`src/rtl/sap_obi_arb_n_to_one.sv`:
```
`default_nettype none
// +--------------------------------------------------------------------------+
// | sap_obi_arb_n_to_one                                                     |
// | N-master to 1-slave OBI arbiter: round-robin grant, address-phase lock,  |
// | ID FIFO for in-order response routing, sticky protocol-error flag.       |
// | Optional response watchdog enabled by defining SAP_OBI_ARB_WDOG_EN.      |
// | Revision: 1.0                                                            |
// +--------------------------------------------------------------------------+

package sap_obi_arb_pkg;
  typedef struct packed {
    logic        req;
    logic        we;
    logic [3:0]  be;
    logic [31:0] addr;
    logic [31:0] wdata;
  } obi_req_t;

  typedef struct packed {
    logic        gnt;
    logic        rvalid;
    logic [31:0] rdata;
  } obi_resp_t;
endpackage

module sap_obi_arb_n_to_one #(
  parameter type obi_req_t                = sap_obi_arb_pkg::obi_req_t,
  parameter type obi_resp_t               = sap_obi_arb_pkg::obi_resp_t,
  parameter int unsigned NMASTER          = 3,
  parameter int unsigned MAX_OUTSTANDING  = 2,
  parameter int unsigned TIMEOUT_CYCLES   = 256
) (
  input  logic                                 clk_i,
  input  logic                                 rst_i,
  input  obi_req_t  [NMASTER-1:0]              master_req_i,
  output obi_resp_t [NMASTER-1:0]              master_resp_o,
  output obi_req_t                             slave_req_o,
  input  obi_resp_t                            slave_resp_i,
  output logic [$clog2(MAX_OUTSTANDING+1)-1:0] outstanding_o,
  output logic                                 proto_err_o,
  output logic                                 timeout_o
);

  localparam int unsigned c_id_w  = $clog2(NMASTER);
  localparam int unsigned c_cnt_w = $clog2(MAX_OUTSTANDING + 1);
  localparam int unsigned c_ptr_w = (MAX_OUTSTANDING > 1) ? $clog2(MAX_OUTSTANDING) : 1;
  localparam logic [31:0] c_timeout_rdata = 32'hDEAD_BEEF;

  logic [c_id_w-1:0]  fifo_q [MAX_OUTSTANDING];
  logic [c_ptr_w-1:0] head_q;
  logic [c_ptr_w-1:0] tail_q;
  logic [c_cnt_w-1:0] count_q;
  logic [c_id_w-1:0]  rr_q;
  logic [c_id_w-1:0]  lock_idx_q;
  logic               lock_q;
  logic               proto_err_q;

  logic [c_id_w-1:0]  w_cand;
  logic [c_id_w-1:0]  w_scan;
  logic [c_id_w-1:0]  w_head_id;
  logic               w_have;
  logic               w_full;
  logic               w_empty;
  logic               w_accept;
  logic               w_stall;
  logic               w_rsp_real;
  logic               w_wd_fire;
  logic               w_pop;

  function automatic logic [c_ptr_w-1:0] ptr_inc(input logic [c_ptr_w-1:0] p);
    return (p == c_ptr_w'(MAX_OUTSTANDING - 1)) ? '0 : p + 1'b1;
  endfunction

  assign w_full    = (count_q == c_cnt_w'(MAX_OUTSTANDING));
  assign w_empty   = (count_q == '0);
  assign w_head_id = fifo_q[head_q];

  // Descending scan so the lowest offset from the pointer is written last and wins.
  always_comb begin
    w_cand = rr_q;
    w_scan = '0;
    w_have = 1'b0;
    if (lock_q) begin
      w_cand = lock_idx_q;
      w_have = 1'b1;
    end else begin
      for (int i = int'(NMASTER) - 1; i >= 0; i--) begin
        w_scan = c_id_w'((int'(rr_q) + i) % int'(NMASTER));
        if (master_req_i[w_scan].req) begin
          w_cand = w_scan;
          w_have = 1'b1;
        end
      end
    end
  end

  // No rvalid term in the gating: a full FIFO never forwards, even while popping.
  always_comb begin
    slave_req_o = '0;
    if (w_have && !rst_i) begin
      slave_req_o     = master_req_i[w_cand];
      slave_req_o.req = master_req_i[w_cand].req & ~w_full;
    end
  end

  assign w_accept   = slave_req_o.req & slave_resp_i.gnt;
  assign w_stall    = slave_req_o.req & ~slave_resp_i.gnt;
  assign w_rsp_real = ~rst_i & slave_resp_i.rvalid & ~w_empty;
  assign w_pop      = w_rsp_real | w_wd_fire;

  always_comb begin
    master_resp_o = '0;
    master_resp_o[w_cand].gnt = slave_resp_i.gnt & slave_req_o.req;
    if (w_pop) begin
      master_resp_o[w_head_id].rvalid = 1'b1;
      master_resp_o[w_head_id].rdata  = w_rsp_real ? slave_resp_i.rdata : c_timeout_rdata;
    end
  end

  always_ff @(posedge clk_i) begin
    if (rst_i) begin
      head_q      <= '0;
      tail_q      <= '0;
      count_q     <= '0;
      rr_q        <= '0;
      lock_q      <= 1'b0;
      lock_idx_q  <= '0;
      proto_err_q <= 1'b0;
    end else begin
      if (w_accept) begin
        fifo_q[tail_q] <= w_cand;
        tail_q         <= ptr_inc(tail_q);
        rr_q           <= (w_cand == c_id_w'(NMASTER - 1)) ? '0 : w_cand + 1'b1;
        lock_q         <= 1'b0;
      end else if (w_stall) begin
        lock_q     <= 1'b1;
        lock_idx_q <= w_cand;
      end
      if (w_pop) begin
        head_q <= ptr_inc(head_q);
      end
      if (w_accept && !w_pop) begin
        count_q <= count_q + 1'b1;
      end else if (!w_accept && w_pop) begin
        count_q <= count_q - 1'b1;
      end
      if (slave_resp_i.rvalid && w_empty) begin
        proto_err_q <= 1'b1;
      end
    end
  end

`ifdef SAP_OBI_ARB_WDOG_EN
  localparam int unsigned c_wd_w = $clog2(TIMEOUT_CYCLES + 1);

  logic [c_wd_w-1:0] wd_cnt_q;
  logic              timeout_q;

  // Counter measures how long the current head has waited; it restarts per head.
  assign w_wd_fire = ~rst_i & ~w_empty & (wd_cnt_q == c_wd_w'(TIMEOUT_CYCLES));

  always_ff @(posedge clk_i) begin
    if (rst_i) begin
      wd_cnt_q  <= '0;
      timeout_q <= 1'b0;
    end else begin
      if (w_pop || w_empty) begin
        wd_cnt_q <= '0;
      end else if (!w_wd_fire) begin
        wd_cnt_q <= wd_cnt_q + 1'b1;
      end
      if (w_wd_fire) begin
        timeout_q <= 1'b1;
      end
    end
  end

  assign timeout_o = timeout_q;
`else
  assign w_wd_fire = 1'b0;
  assign timeout_o = 1'b0;
`endif

  assign outstanding_o = count_q;
  assign proto_err_o   = proto_err_q;

endmodule
`default_nettype wire

```
`config.mk`:
```
export PLATFORM = ihp-sg13g2
export DESIGN_NAME = sap_obi_arb_n_to_one
export DESIGN_NICKNAME = d
export VERILOG_FILES = /design/src/rtl/sap_obi_arb_n_to_one.sv
export SDC_FILE = /design/constraint.sdc
export NUM_CORES = 1
export LEC_CHECK = 0
export ABC_AREA = 1
export BUFFER_PORTS_ARGS = -buffer_cell sg13g2_buf_2
export CAP_MARGIN = 20
export CORE_AREA = 18 18 138 141
export CTS_BUF_LIST = sg13g2_buf_8
export DETAILED_ROUTE_END_ITERATION = 8
export DIE_AREA = 0 0 156 159
export GPL_TIMING_DRIVEN = 0
export PLACE_DENSITY_LB_ADDON = 0.08
export SLEW_MARGIN = 10
export SYNTH_ARGS = -nofsm -noshare
export SYNTH_HDL_FRONTEND = slang
export SYNTH_SLANG_ARGS = --single-unit
```
`constraint.sdc`:
```
create_clock -name clk_i -period 1.9 [get_ports clk_i]
set_input_delay 0.095 -clock clk_i [delete_from_list [all_inputs] [get_ports clk_i]]
set_output_delay 0.095 -clock clk_i [all_outputs]
set_load 0.05 [all_outputs]
```
==> flow_summary.json, run 1 <==
{
  "cpPeakStageDelay_ns": 0.21,
  "route.detailed.wl_per_inst_um": 35.8,
  "fin_skew_ns": 0.00230,
  "slew_viol_final": 0,
  "clk_pin_slew_ns": 0.02,
  "status": "finished, final reports clean",
  "netlist_instances": 514,
  "cp-start-kind": "flip-flop",
  "yosys.area.top_type": "nor2_1",
  "p_per_area_nw_per_um2": 525,
  "hold_viol": 0,
  "port_buffers": 419,
  "synth_seq_cells": 15,
  "fmax_mhz": 529,
  "path_max_fanout": 8,
  "total_power_mw": 5.90,
  "ant_nets": 0,
  "fillers": 606,
  "power_switching_share": 0.498,
  "synth_flop_cell": "dfrbpq_1",
  "die_w_um": 156,
  "yosysUniqueCellTypes": 27,
  "syn2layout_area_growth_pct": 128,
  "path_cells": "xnor2_1 -> nand2_1 -> nand3_1 -> nand2_1 -> nand2_1 -> nand2_1 -> nand2_2 -> nand2_2 -> nand2_2 -> inv_2 -> nor2_2 -> buf_8 -> buf_2 -> buf_8 -> a22oi_1 -> a21oi_1 -> buf_4",
  "synth_top_area_frac": 0.175,
  "cp.buffers_inverters": 5,
  "max-cap-violations": 0,
  "grt_antenna_before_repair": 0,
  "arrival_ns": 1.80,
  "fin_util": 0.777,
  "reg2reg_depth": 18,
  "power_switching_mw": 2.94,
  "wl_mm": 36.0,
  "drt_iter0_drc": 626,
  "clock_latency_ns": 0.14,
  "overflow": 0,
  "crit_path_top_delay_cell": "dfrbpq_2",
  "fin_crit_sh": 0.996,
  "worstHoldPathType": "in -> reg",
  "fin_nets": 1253,
  "routed-via-count": 6274,
  "clock-sinks": 15,
  "hpwl_mm": 27.8,
  "crit_top_cell": "nand2_1",
  "antenna_cells": 0,
  "comb_power_share": 0.852,
  "vdd_drop_max_uv": 12100,
  "pre_cts_slack_ns": -0.116,
  "initial_core_util": 0.341,
  "end_kind": "primary output",
  "n_tap_cell": 0,
  "critPathKind": "reg -> out",
  "grt_pass1_vias": 5286,
  "cts_tree": "done",
  "gp_congestion": 0.726,
  "critPathRequiredTime_ns": 1.80,
  "final_area_um2": 11200,
  "drive_above_1_share": 0.575,
  "num_io_pins": 422,
  "p_leak_nw": 346,
  "p_int_mw": 2.96,
  "first_pass_iters": 5,
  "cts_buffer_depth": 2,
  "dp.cells": 985,
  "path_depth": 17,
  "dpl_cell_area_um2": 9100,
  "slew_headroom": 0.915,
  "cts_inserted_buffers": 5,
  "grt_max_degree": 9,
  "p_seq_frac": 0.100,
  "core_um2": 14500,
  "setup_viol": 0,
  "hold_depth": 2,
  "fp.dieH_um": 159,
  "fin_cells": 1006,
  "rsz0062_at_grt": "yes",
  "setup_tns_ns": 0,
  "row_count": 32,
  "worstMarginPinSlew_ns": 0.212,
  "synth_warnings": 1,
  "grt_pass1_wl_mm": 43.4,
  "fin_hold_ws_ns": 0.141,
  "h-tree-depth": 2,
  "synth.yosys.seq_area_share": 0.149,
  "die_area_um2": 24800,
  "critical_path.top_delay_family": "simple AND/OR/NAND/NOR gates",
  "synth.avg_cell_area_um2": 9.58,
  "viasPerCell": 6.24,
  "synth_area_leaders": "nor2_1 18%, dfrbpq_1 15%, a21oi_1 14%",
  "cts-root-buf": "buf_8",
  "drc": 0,
  "worst_slack_ns": 0.00820,
  "fin_crit_ns": 1.89,
  "drv_fanout": 0,
  "pwr-share-clk": 0.048,
  "syn_area_um2": 4930,
  "track_usage": 0.161
}
## metal layers
| metal | track usage | share of wire | wire (um) | vias up |
|---|---|---|---|---|
| Metal1 | - | - | - | 2690 |
| Metal2 | 0.393 | 0.46 | 16700 | 2964 |
| Metal3 | 0.249 | 0.41 | 14900 | 608 |
| Metal4 | 0.0174 | 0.12 | 4310 | 12 |
| Metal5 | 0 | 0.0023 | 82 | - |
## registers in the layout, summed over array words and instances, names as in the netlist, named ones only
signal and cells:
fifo_q 4, head_q 1, lock_idx_q 2, lock_q 1
outstanding_o 2, proto_err_o 1, rr_q 2, tail_q 1
## synth_stat cells, drive strengths merged (2+ instances only)
master	n
nand4	2
nand2b	7
a21oi	74
inv	53
buf	44
nor2	122
o21ai	12
nand3	8
xnor2	2
nand2	89
nor3	2
dfrbpq	15
a221oi	8
a22oi	61
nor2b	11
## path summary, 6_finish.rpt
| path | to | startpoint | slack (ns) |
|---|---|---|---|
| worst max-delay path | slave_req_o[21] | rr_q[0] | 0.008 |
| worst min-delay path | proto_err_o | rst_i | 0.14 |
| worst max register to register | outstanding_o[1] | rr_q[0] | 0.17 |
| worst min register to register | fifo_q[1][1] | fifo_q[1][1] | 0.29 |
## kinds of logic after synthesis
group / share of synthesized area
simple gates: 0.380
xor+xnor: 0.00884
flops: 0.149
buf+inv: 0.142
other cells: 0.00295
compound gates: 0.316
## cells in the final DEF (no fill, tap or decap), drive strengths merged, types with 2 or more instances in the layout
cell,Yosys,final
nand2,89,89
nor2b,11,11
tiehi,1,15
buf,44,521
a21oi,74,74
nand4,2,2
xnor2,2,2
dfrbpq,15,15
nand3,8,8
nor3,2,2
nor2,122,122
o21ai,12,12
a22oi,61,61
inv,53,54
a221oi,8,8
nand2b,7,7
## final cells by class
type	instances	area, um2	area share
plain buffers	43	572	0.0509
inverters	53	310	0.0276
clock inverters	1	5.44	0.000484
repair buffers	473	5520	0.492
multi-input cells	400	3850	0.343
flip-flops and latches	15	738	0.0657
tie cells	16	116	0.0103
clock buffers	5	118	0.0105
## power groups by stage
stage                     registers (mW)  logic, mW  clock network [mW]
final                              0.590       5.02               0.283
after global routing               0.600       5.21               0.303
after CTS                          0.589       3.48               0.287
after detailed placement           0.591       3.30                   0
after global placement             0.587       3.13                   0
after floorplan                    0.611       2.15                   0
## what timing repair did
action | CTS | global route
setup buffers | 3 | 13
pin swaps | 3 | 41
gates resized for setup | 58 | 240
hold buffers | 0 | 0
setup endpoints to repair | 70 | 74
Note: power is estimated with default switching activity, not from simulation.
==> inputs of run 2 (changes only) <==
GPL_TIMING_DRIVEN = not set   (was 0)
MAX_ROUTING_LAYER = Metal4   (was not set)
==> run 2 against run 1 <==
Net effect: worst setup slack improved by 0.0087 ns; combinational power decreased by 14%; critical path depth decreased by 1; clock skew decreased by 0.00099 ns; cell count decreased by 1.2%; worst hold slack improved by 0.023 ns; global-route usage increased by 5.0 points; largest cell class unchanged; core utilization decreased by 5.7 points; sequential cell count unchanged; total power decreased by 12%.
==> flow_summary.json, run 2 (synthesized netlist as in run 1, its figures left out) <==
{
  "status": "finished, final reports clean",
  "track_usage": 0.211,
  "cts_buffer_depth": 2,
  "cts_inserted_buffers": 5,
  "largest_reg_flops": 4,
  "syn2layout_area_growth_pct": 111,
  "port_buffers": 420,
  "p_leak_nw": 365,
  "arrival_ns": 1.79,
  "drv_fanout": 0,
  "drt_iter0_drc": 581,
  "grt_antenna_before_repair": 0,
  "row_count": 32,
  "viasPerCell": 5.77,
  "die_w_um": 156,
  "cts_tree": "done",
  "critPathRequiredTime_ns": 1.80,
  "drc": 0,
  "total_power_mw": 5.20,
  "fp.dieH_um": 159,
  "rsz0062_at_grt": "yes",
  "h-tree-depth": 2,
  "cts-root-buf": "buf_8",
  "clock_latency_ns": 0.14,
  "crit_top_cell": "nand2_1",
  "p_seq_frac": 0.112,
  "fmax_mhz": 531,
  "routed-via-count": 5735,
  "slew_viol_final": 0,
  "critical_path.top_delay_family": "simple AND/OR/NAND/NOR gates",
  "grt_pass1_vias": 5303,
  "comb_power_share": 0.833,
  "max-cap-violations": 0,
  "pwr-share-clk": 0.054,
  "dp.cells": 973,
  "path_cells": "xnor2_1 -> nand2_1 -> nand3_1 -> nand2_1 -> nand2_1 -> nand2_1 -> nand2_2 -> nand2_2 -> nand2_2 -> nor2_2 -> buf_8 -> buf_8 -> buf_2 -> a22oi_1 -> a21oi_1 -> buf_2",
  "slew_headroom": 0.881,
  "clock-sinks": 15,
  "overflow": 0,
  "grt_pass1_wl_mm": 42.1,
  "fin_crit_ns": 1.88,
  "p_int_mw": 2.53,
  "fillers": 706,
  "wl_mm": 32.0,
  "fin_nets": 1241,
  "die_area_um2": 24800,
  "num_io_pins": 422,
  "crit_path_top_delay_cell": "dfrbpq_2",
  "route.detailed.wl_per_inst_um": 32.2,
  "core_um2": 14500,
  "fin_crit_sh": 0.991,
  "layout_common_cells": "382 x buf_2, 114 x nor2_1, 76 x nand2_1",
  "worstHoldPathType": "in -> reg",
  "critPathKind": "reg -> out",
  "power_switching_share": 0.513,
  "hpwl_mm": 26.6,
  "worst_slack_ns": 0.0169,
  "antenna_cells": 0,
  "end_kind": "primary output",
  "p_per_area_nw_per_um2": 499,
  "ant_nets": 0,
  "pre_cts_slack_ns": 0.0703,
  "clk_pin_slew_ns": 0.02,
  "cpPeakStageDelay_ns": 0.20,
  "drive_above_1_share": 0.533,
  "initial_core_util": 0.341,
  "hold_viol": 0,
  "fin_cells": 994,
  "first_pass_iters": 5,
  "setup_viol": 0,
  "grt_max_degree": 9,
  "path_max_fanout": 8,
  "vdd_drop_max_uv": 15200,
  "n_tap_cell": 0,
  "cp.buffers_inverters": 4,
  "final_common_cell": "buf_2",
  "gp_congestion": 0.921,
  "cts_hold_buf": 0,
  "worstMarginPinSlew_ns": 0.299,
  "regMostFlops": "fifo_q",
  "power_switching_mw": 2.67,
  "cp-start-kind": "flip-flop",
  "fin_skew_ns": 0.00130
}
-- run 2: cell count changes in the layout (fill, tap and decap cells not counted), sizes merged --
cell	delta
buf	-12
-- run 2: area by class of cell --
| type | count | area (um2) | area share |
|---|---|---|---|
| Timing Repair Buffer | 504 | 5430 | 0.521 |
| Multi-Input combinational cell | 400 | 3700 | 0.355 |
| Clock inverter | 1 | 5.44 | 0.000523 |
| Clock buffer | 5 | 118 | 0.0113 |
| Sequential cell | 15 | 738 | 0.0709 |
| Tie cell | 16 | 116 | 0.0112 |
| Inverter | 53 | 308 | 0.0296 |
-- run 2: tightest hold or removal path, stage by stage --
cell,delay [ns]
buf_2,0.07
nand3b_1,0.04
a21oi_1,0.05
-- run 2: final timing paths --
| path | startpoint | end | slack (ns) | cells past startpoint |
|---|---|---|---|---|
| setup / recovery | rr_q[1] | slave_req_o[53] | 0.02 | 16 |
| setup reg to reg | rr_q[1] | outstanding_o[1] | 0.19 | 18 |
| hold reg to reg | fifo_q[1][1] | fifo_q[1][1] | 0.29 | 2 |
| hold / removal | slave_resp_i[32] | proto_err_o | 0.16 | 3 |
-- run 2: power groups by stage --
| stage | Clock [mW] | Sequential, mW | Combinational, mW |
|---|---|---|---|
| after floorplan | 0 | 0.611 | 2.15 |
| after global placement | 0 | 0.585 | 3.27 |
| after detailed placement | 0 | 0.588 | 3.31 |
| after CTS | 0.288 | 0.586 | 3.37 |
| after global routing | 0.306 | 0.593 | 4.54 |
| final | 0.281 | 0.585 | 4.33 |
-- run 2: layer usage --
metal	up-vias	track usage	wire, um
Metal2	2702	0.369	15600
Metal5	-	-	0
Metal1	2658	-	-
Metal4	0	0.00917	2410
Metal3	375	0.245	14000
-- run 2: metrics by stage --
stage               instance area (um2)   util  hold WS [ns]  TNS, ns
detailed placement                 9070  0.627         0.283        0
global placement                   9070  0.627         0.280        0
CTS                                9260  0.641         0.159  -0.0894
global route                      10400  0.720         0.169    -2.51
finish                            10400  0.720         0.164        0
floorplan                          5030      -         0.212        0
-- run 2: timing repair --
| item | in CTS | in global routing |
|---|---|---|
| pin swaps | 2 | 22 |
| setup buffers | 0 | 16 |
| gates resized for setup | 15 | 174 |
| setup endpoints to repair | 55 | 73 |
==> inputs of run 3 (changes only) <==
SETUP_SLACK_MARGIN = 0.1   (was not set)
==> run 3 against run 2 <==
Net effect: die area unchanged; critical path type unchanged; combinational power up 15%; first-iteration DRC count down 7.9%; fmax up 1.5%; highest routed layer unchanged.
==> flow_summary.json, run 3 (synthesized netlist as in run 1, its figures left out) <==
{
  "gp_congestion": 0.921,
  "fin_crit_sh": 0.977,
  "wl_mm": 35.7,
  "largest_reg_flops": 4,
  "critPathRequiredTime_ns": 1.80,
  "route.detailed.wl_per_inst_um": 35.4,
  "cp-start-kind": "flip-flop",
  "path_max_fanout": 8,
  "fillers": 607,
  "clock_latency_ns": 0.14,
  "pre_cts_slack_ns": 0.0703,
  "worstMarginPinSlew_ns": 0.243,
  "fin_hold_ws_ns": 0.166,
  "drt_iter0_drc": 535,
  "routed-via-count": 6130,
  "cts_tree": "done",
  "drive_above_1_share": 0.565,
  "grt_antenna_before_repair": 0,
  "multi_input_area_um2": 3840,
  "worstHoldPathType": "in -> reg",
  "initial_core_util": 0.341,
  "drc": 0,
  "grt_pass1_wl_mm": 43.8,
  "fin_nets": 1256,
  "grt_pass1_vias": 5403,
  "timing.rr.end": "outstanding_o[1]",
  "fp.dieH_um": 159,
  "n_tap_cell": 0,
  "track_usage": 0.220,
  "layout_common_cells": "367 x buf_2, 114 x nor2_1, 90 x buf_8",
  "p_leak_nw": 350,
  "final_common_cell": "buf_2",
  "register_area_um2": 738,
  "port_buffers": 420,
  "die_area_um2": 24800,
  "vdd_drop_max_uv": 9960,
  "regMostFlops": "fifo_q",
  "cts_inserted_buffers": 5,
  "fmax_mhz": 539,
  "critPathKind": "reg -> out",
  "regToRegSetupSlack_ns": 0.12,
  "arrival_ns": 1.76,
  "clk_pin_slew_ns": 0.02,
  "setup_viol": 0,
  "overflow": 0,
  "ant_nets": 0,
  "drv_fanout": 0,
  "syn2layout_area_growth_pct": 127,
  "min_delay_worst_endpoint": "proto_err_o",
  "first_pass_iters": 5,
  "clock-sinks": 15,
  "hold_depth": 3,
  "h-tree-depth": 2,
  "worst_slack_ns": 0.0444,
  "p_per_area_nw_per_um2": 523,
  "hold_viol": 0,
  "cts-root-buf": "buf_8",
  "core_um2": 14500,
  "r2r_start": "rr_q[1]",
  "max-cap-violations": 0,
  "slew_viol_final": 0,
  "status": "finished, final reports clean",
  "grt_max_degree": 9,
  "antenna_cells": 0,
  "viasPerCell": 6.08,
  "cts_buffer_depth": 2,
  "row_count": 32,
  "rsz0062_at_grt": "yes",
  "end_kind": "primary output",
  "reg2reg_depth": 19,
  "min_from": "slave_resp_i[32]",
  "die_w_um": 156,
  "num_io_pins": 422,
  "fin_crit_ns": 1.86,
  "fin_skew_ns": 0.00123,
  "slew_headroom": 0.903,
  "hpwl_mm": 26.6
}
-- run 3: what timing repair did --
action / in CTS / in global routing
resized for setup: 84 / 202
hold buffers: 0 / 0
setup endpoints to repair: 71 / 80
setup buffers: 5 / 25
pin swaps: 4 / 41
-- run 3: routing by layer --
metal   global-route usage  routed length (um)  up-vias
Metal5                   -                   0        -
Metal4             0.00611                3680        0
Metal3               0.254               15200      505
Metal2               0.392               16800     2932
Metal1                   -                   -     2693
-- run 3: cell type report --
| class | count | share of cell area |
|---|---|---|
| Clock inverter | 1 | 0.000486 |
| Multi-Input combinational cell | 400 | 0.343 |
| Clock buffer | 5 | 0.0105 |
| Timing Repair Buffer | 519 | 0.542 |
| Tie cell | 16 | 0.0104 |
| Inverter | 53 | 0.0276 |
| Sequential cell | 15 | 0.0660 |
-- run 3: worst max path at each step --
stage	cells past startpoint	end	slack, ns	startpoint
5_1_grt	18	slave_req_o[55]	-0.13	rr_q[1]
3_5_place_dp	17	slave_req_o[15]	0.07	rr_q[0]
4_1_cts	15	slave_req_o[5]	0.08	rr_q[1]
3_3_place_gp	18	slave_req_o[39]	0.13	rr_q[0]
2_1_floorplan	7	master_resp_o[0]	0.10	outstanding_o[0]
6_report	17	slave_req_o[36]	0.04	rr_q[1]
-- run 3: power by group --
group          switching [mW]  internal (mW)
registers              0.0426          0.544
logic                    2.78           2.20
clock network          0.0876          0.195
total                    2.91           2.94
-- run 3: worst max-delay path: stages (launching register included) --
cell	delay, ns
dfrbpq_2	0.20
xnor2_1	0.16
nand2_1	0.10
nand3_1	0.05
nand2_1	0.06
nand2_1	0.04
nand2_1	0.06
nand2_2	0.04
nand2_2	0.05
nand2_2	0.07
inv_2	0.05
nor2_2	0.06
buf_8	0.10
buf_8	0.08
buf_4	0.11
nand2_1	0.11
a21oi_2	0.14
buf_8	0.12
-- run 3: stage by stage --
| stage | power, mW | util | instances | cell area (um2) | setup TNS (ns) |
|---|---|---|---|---|---|
| final | 5.85 | 0.774 | 1009 | 11200 | 0 |
| after global placement | 3.86 | 0.627 | 973 | 9070 | 0 |
| after detailed placement | 3.90 | 0.627 | 973 | 9070 | 0 |
| after global routing | 6.06 | 0.774 | 1009 | 11200 | -1.07 |
| after CTS | 4.52 | 0.670 | 984 | 9680 | 0 |
| after floorplan | 2.77 | - | 528 | 5030 | 0 |
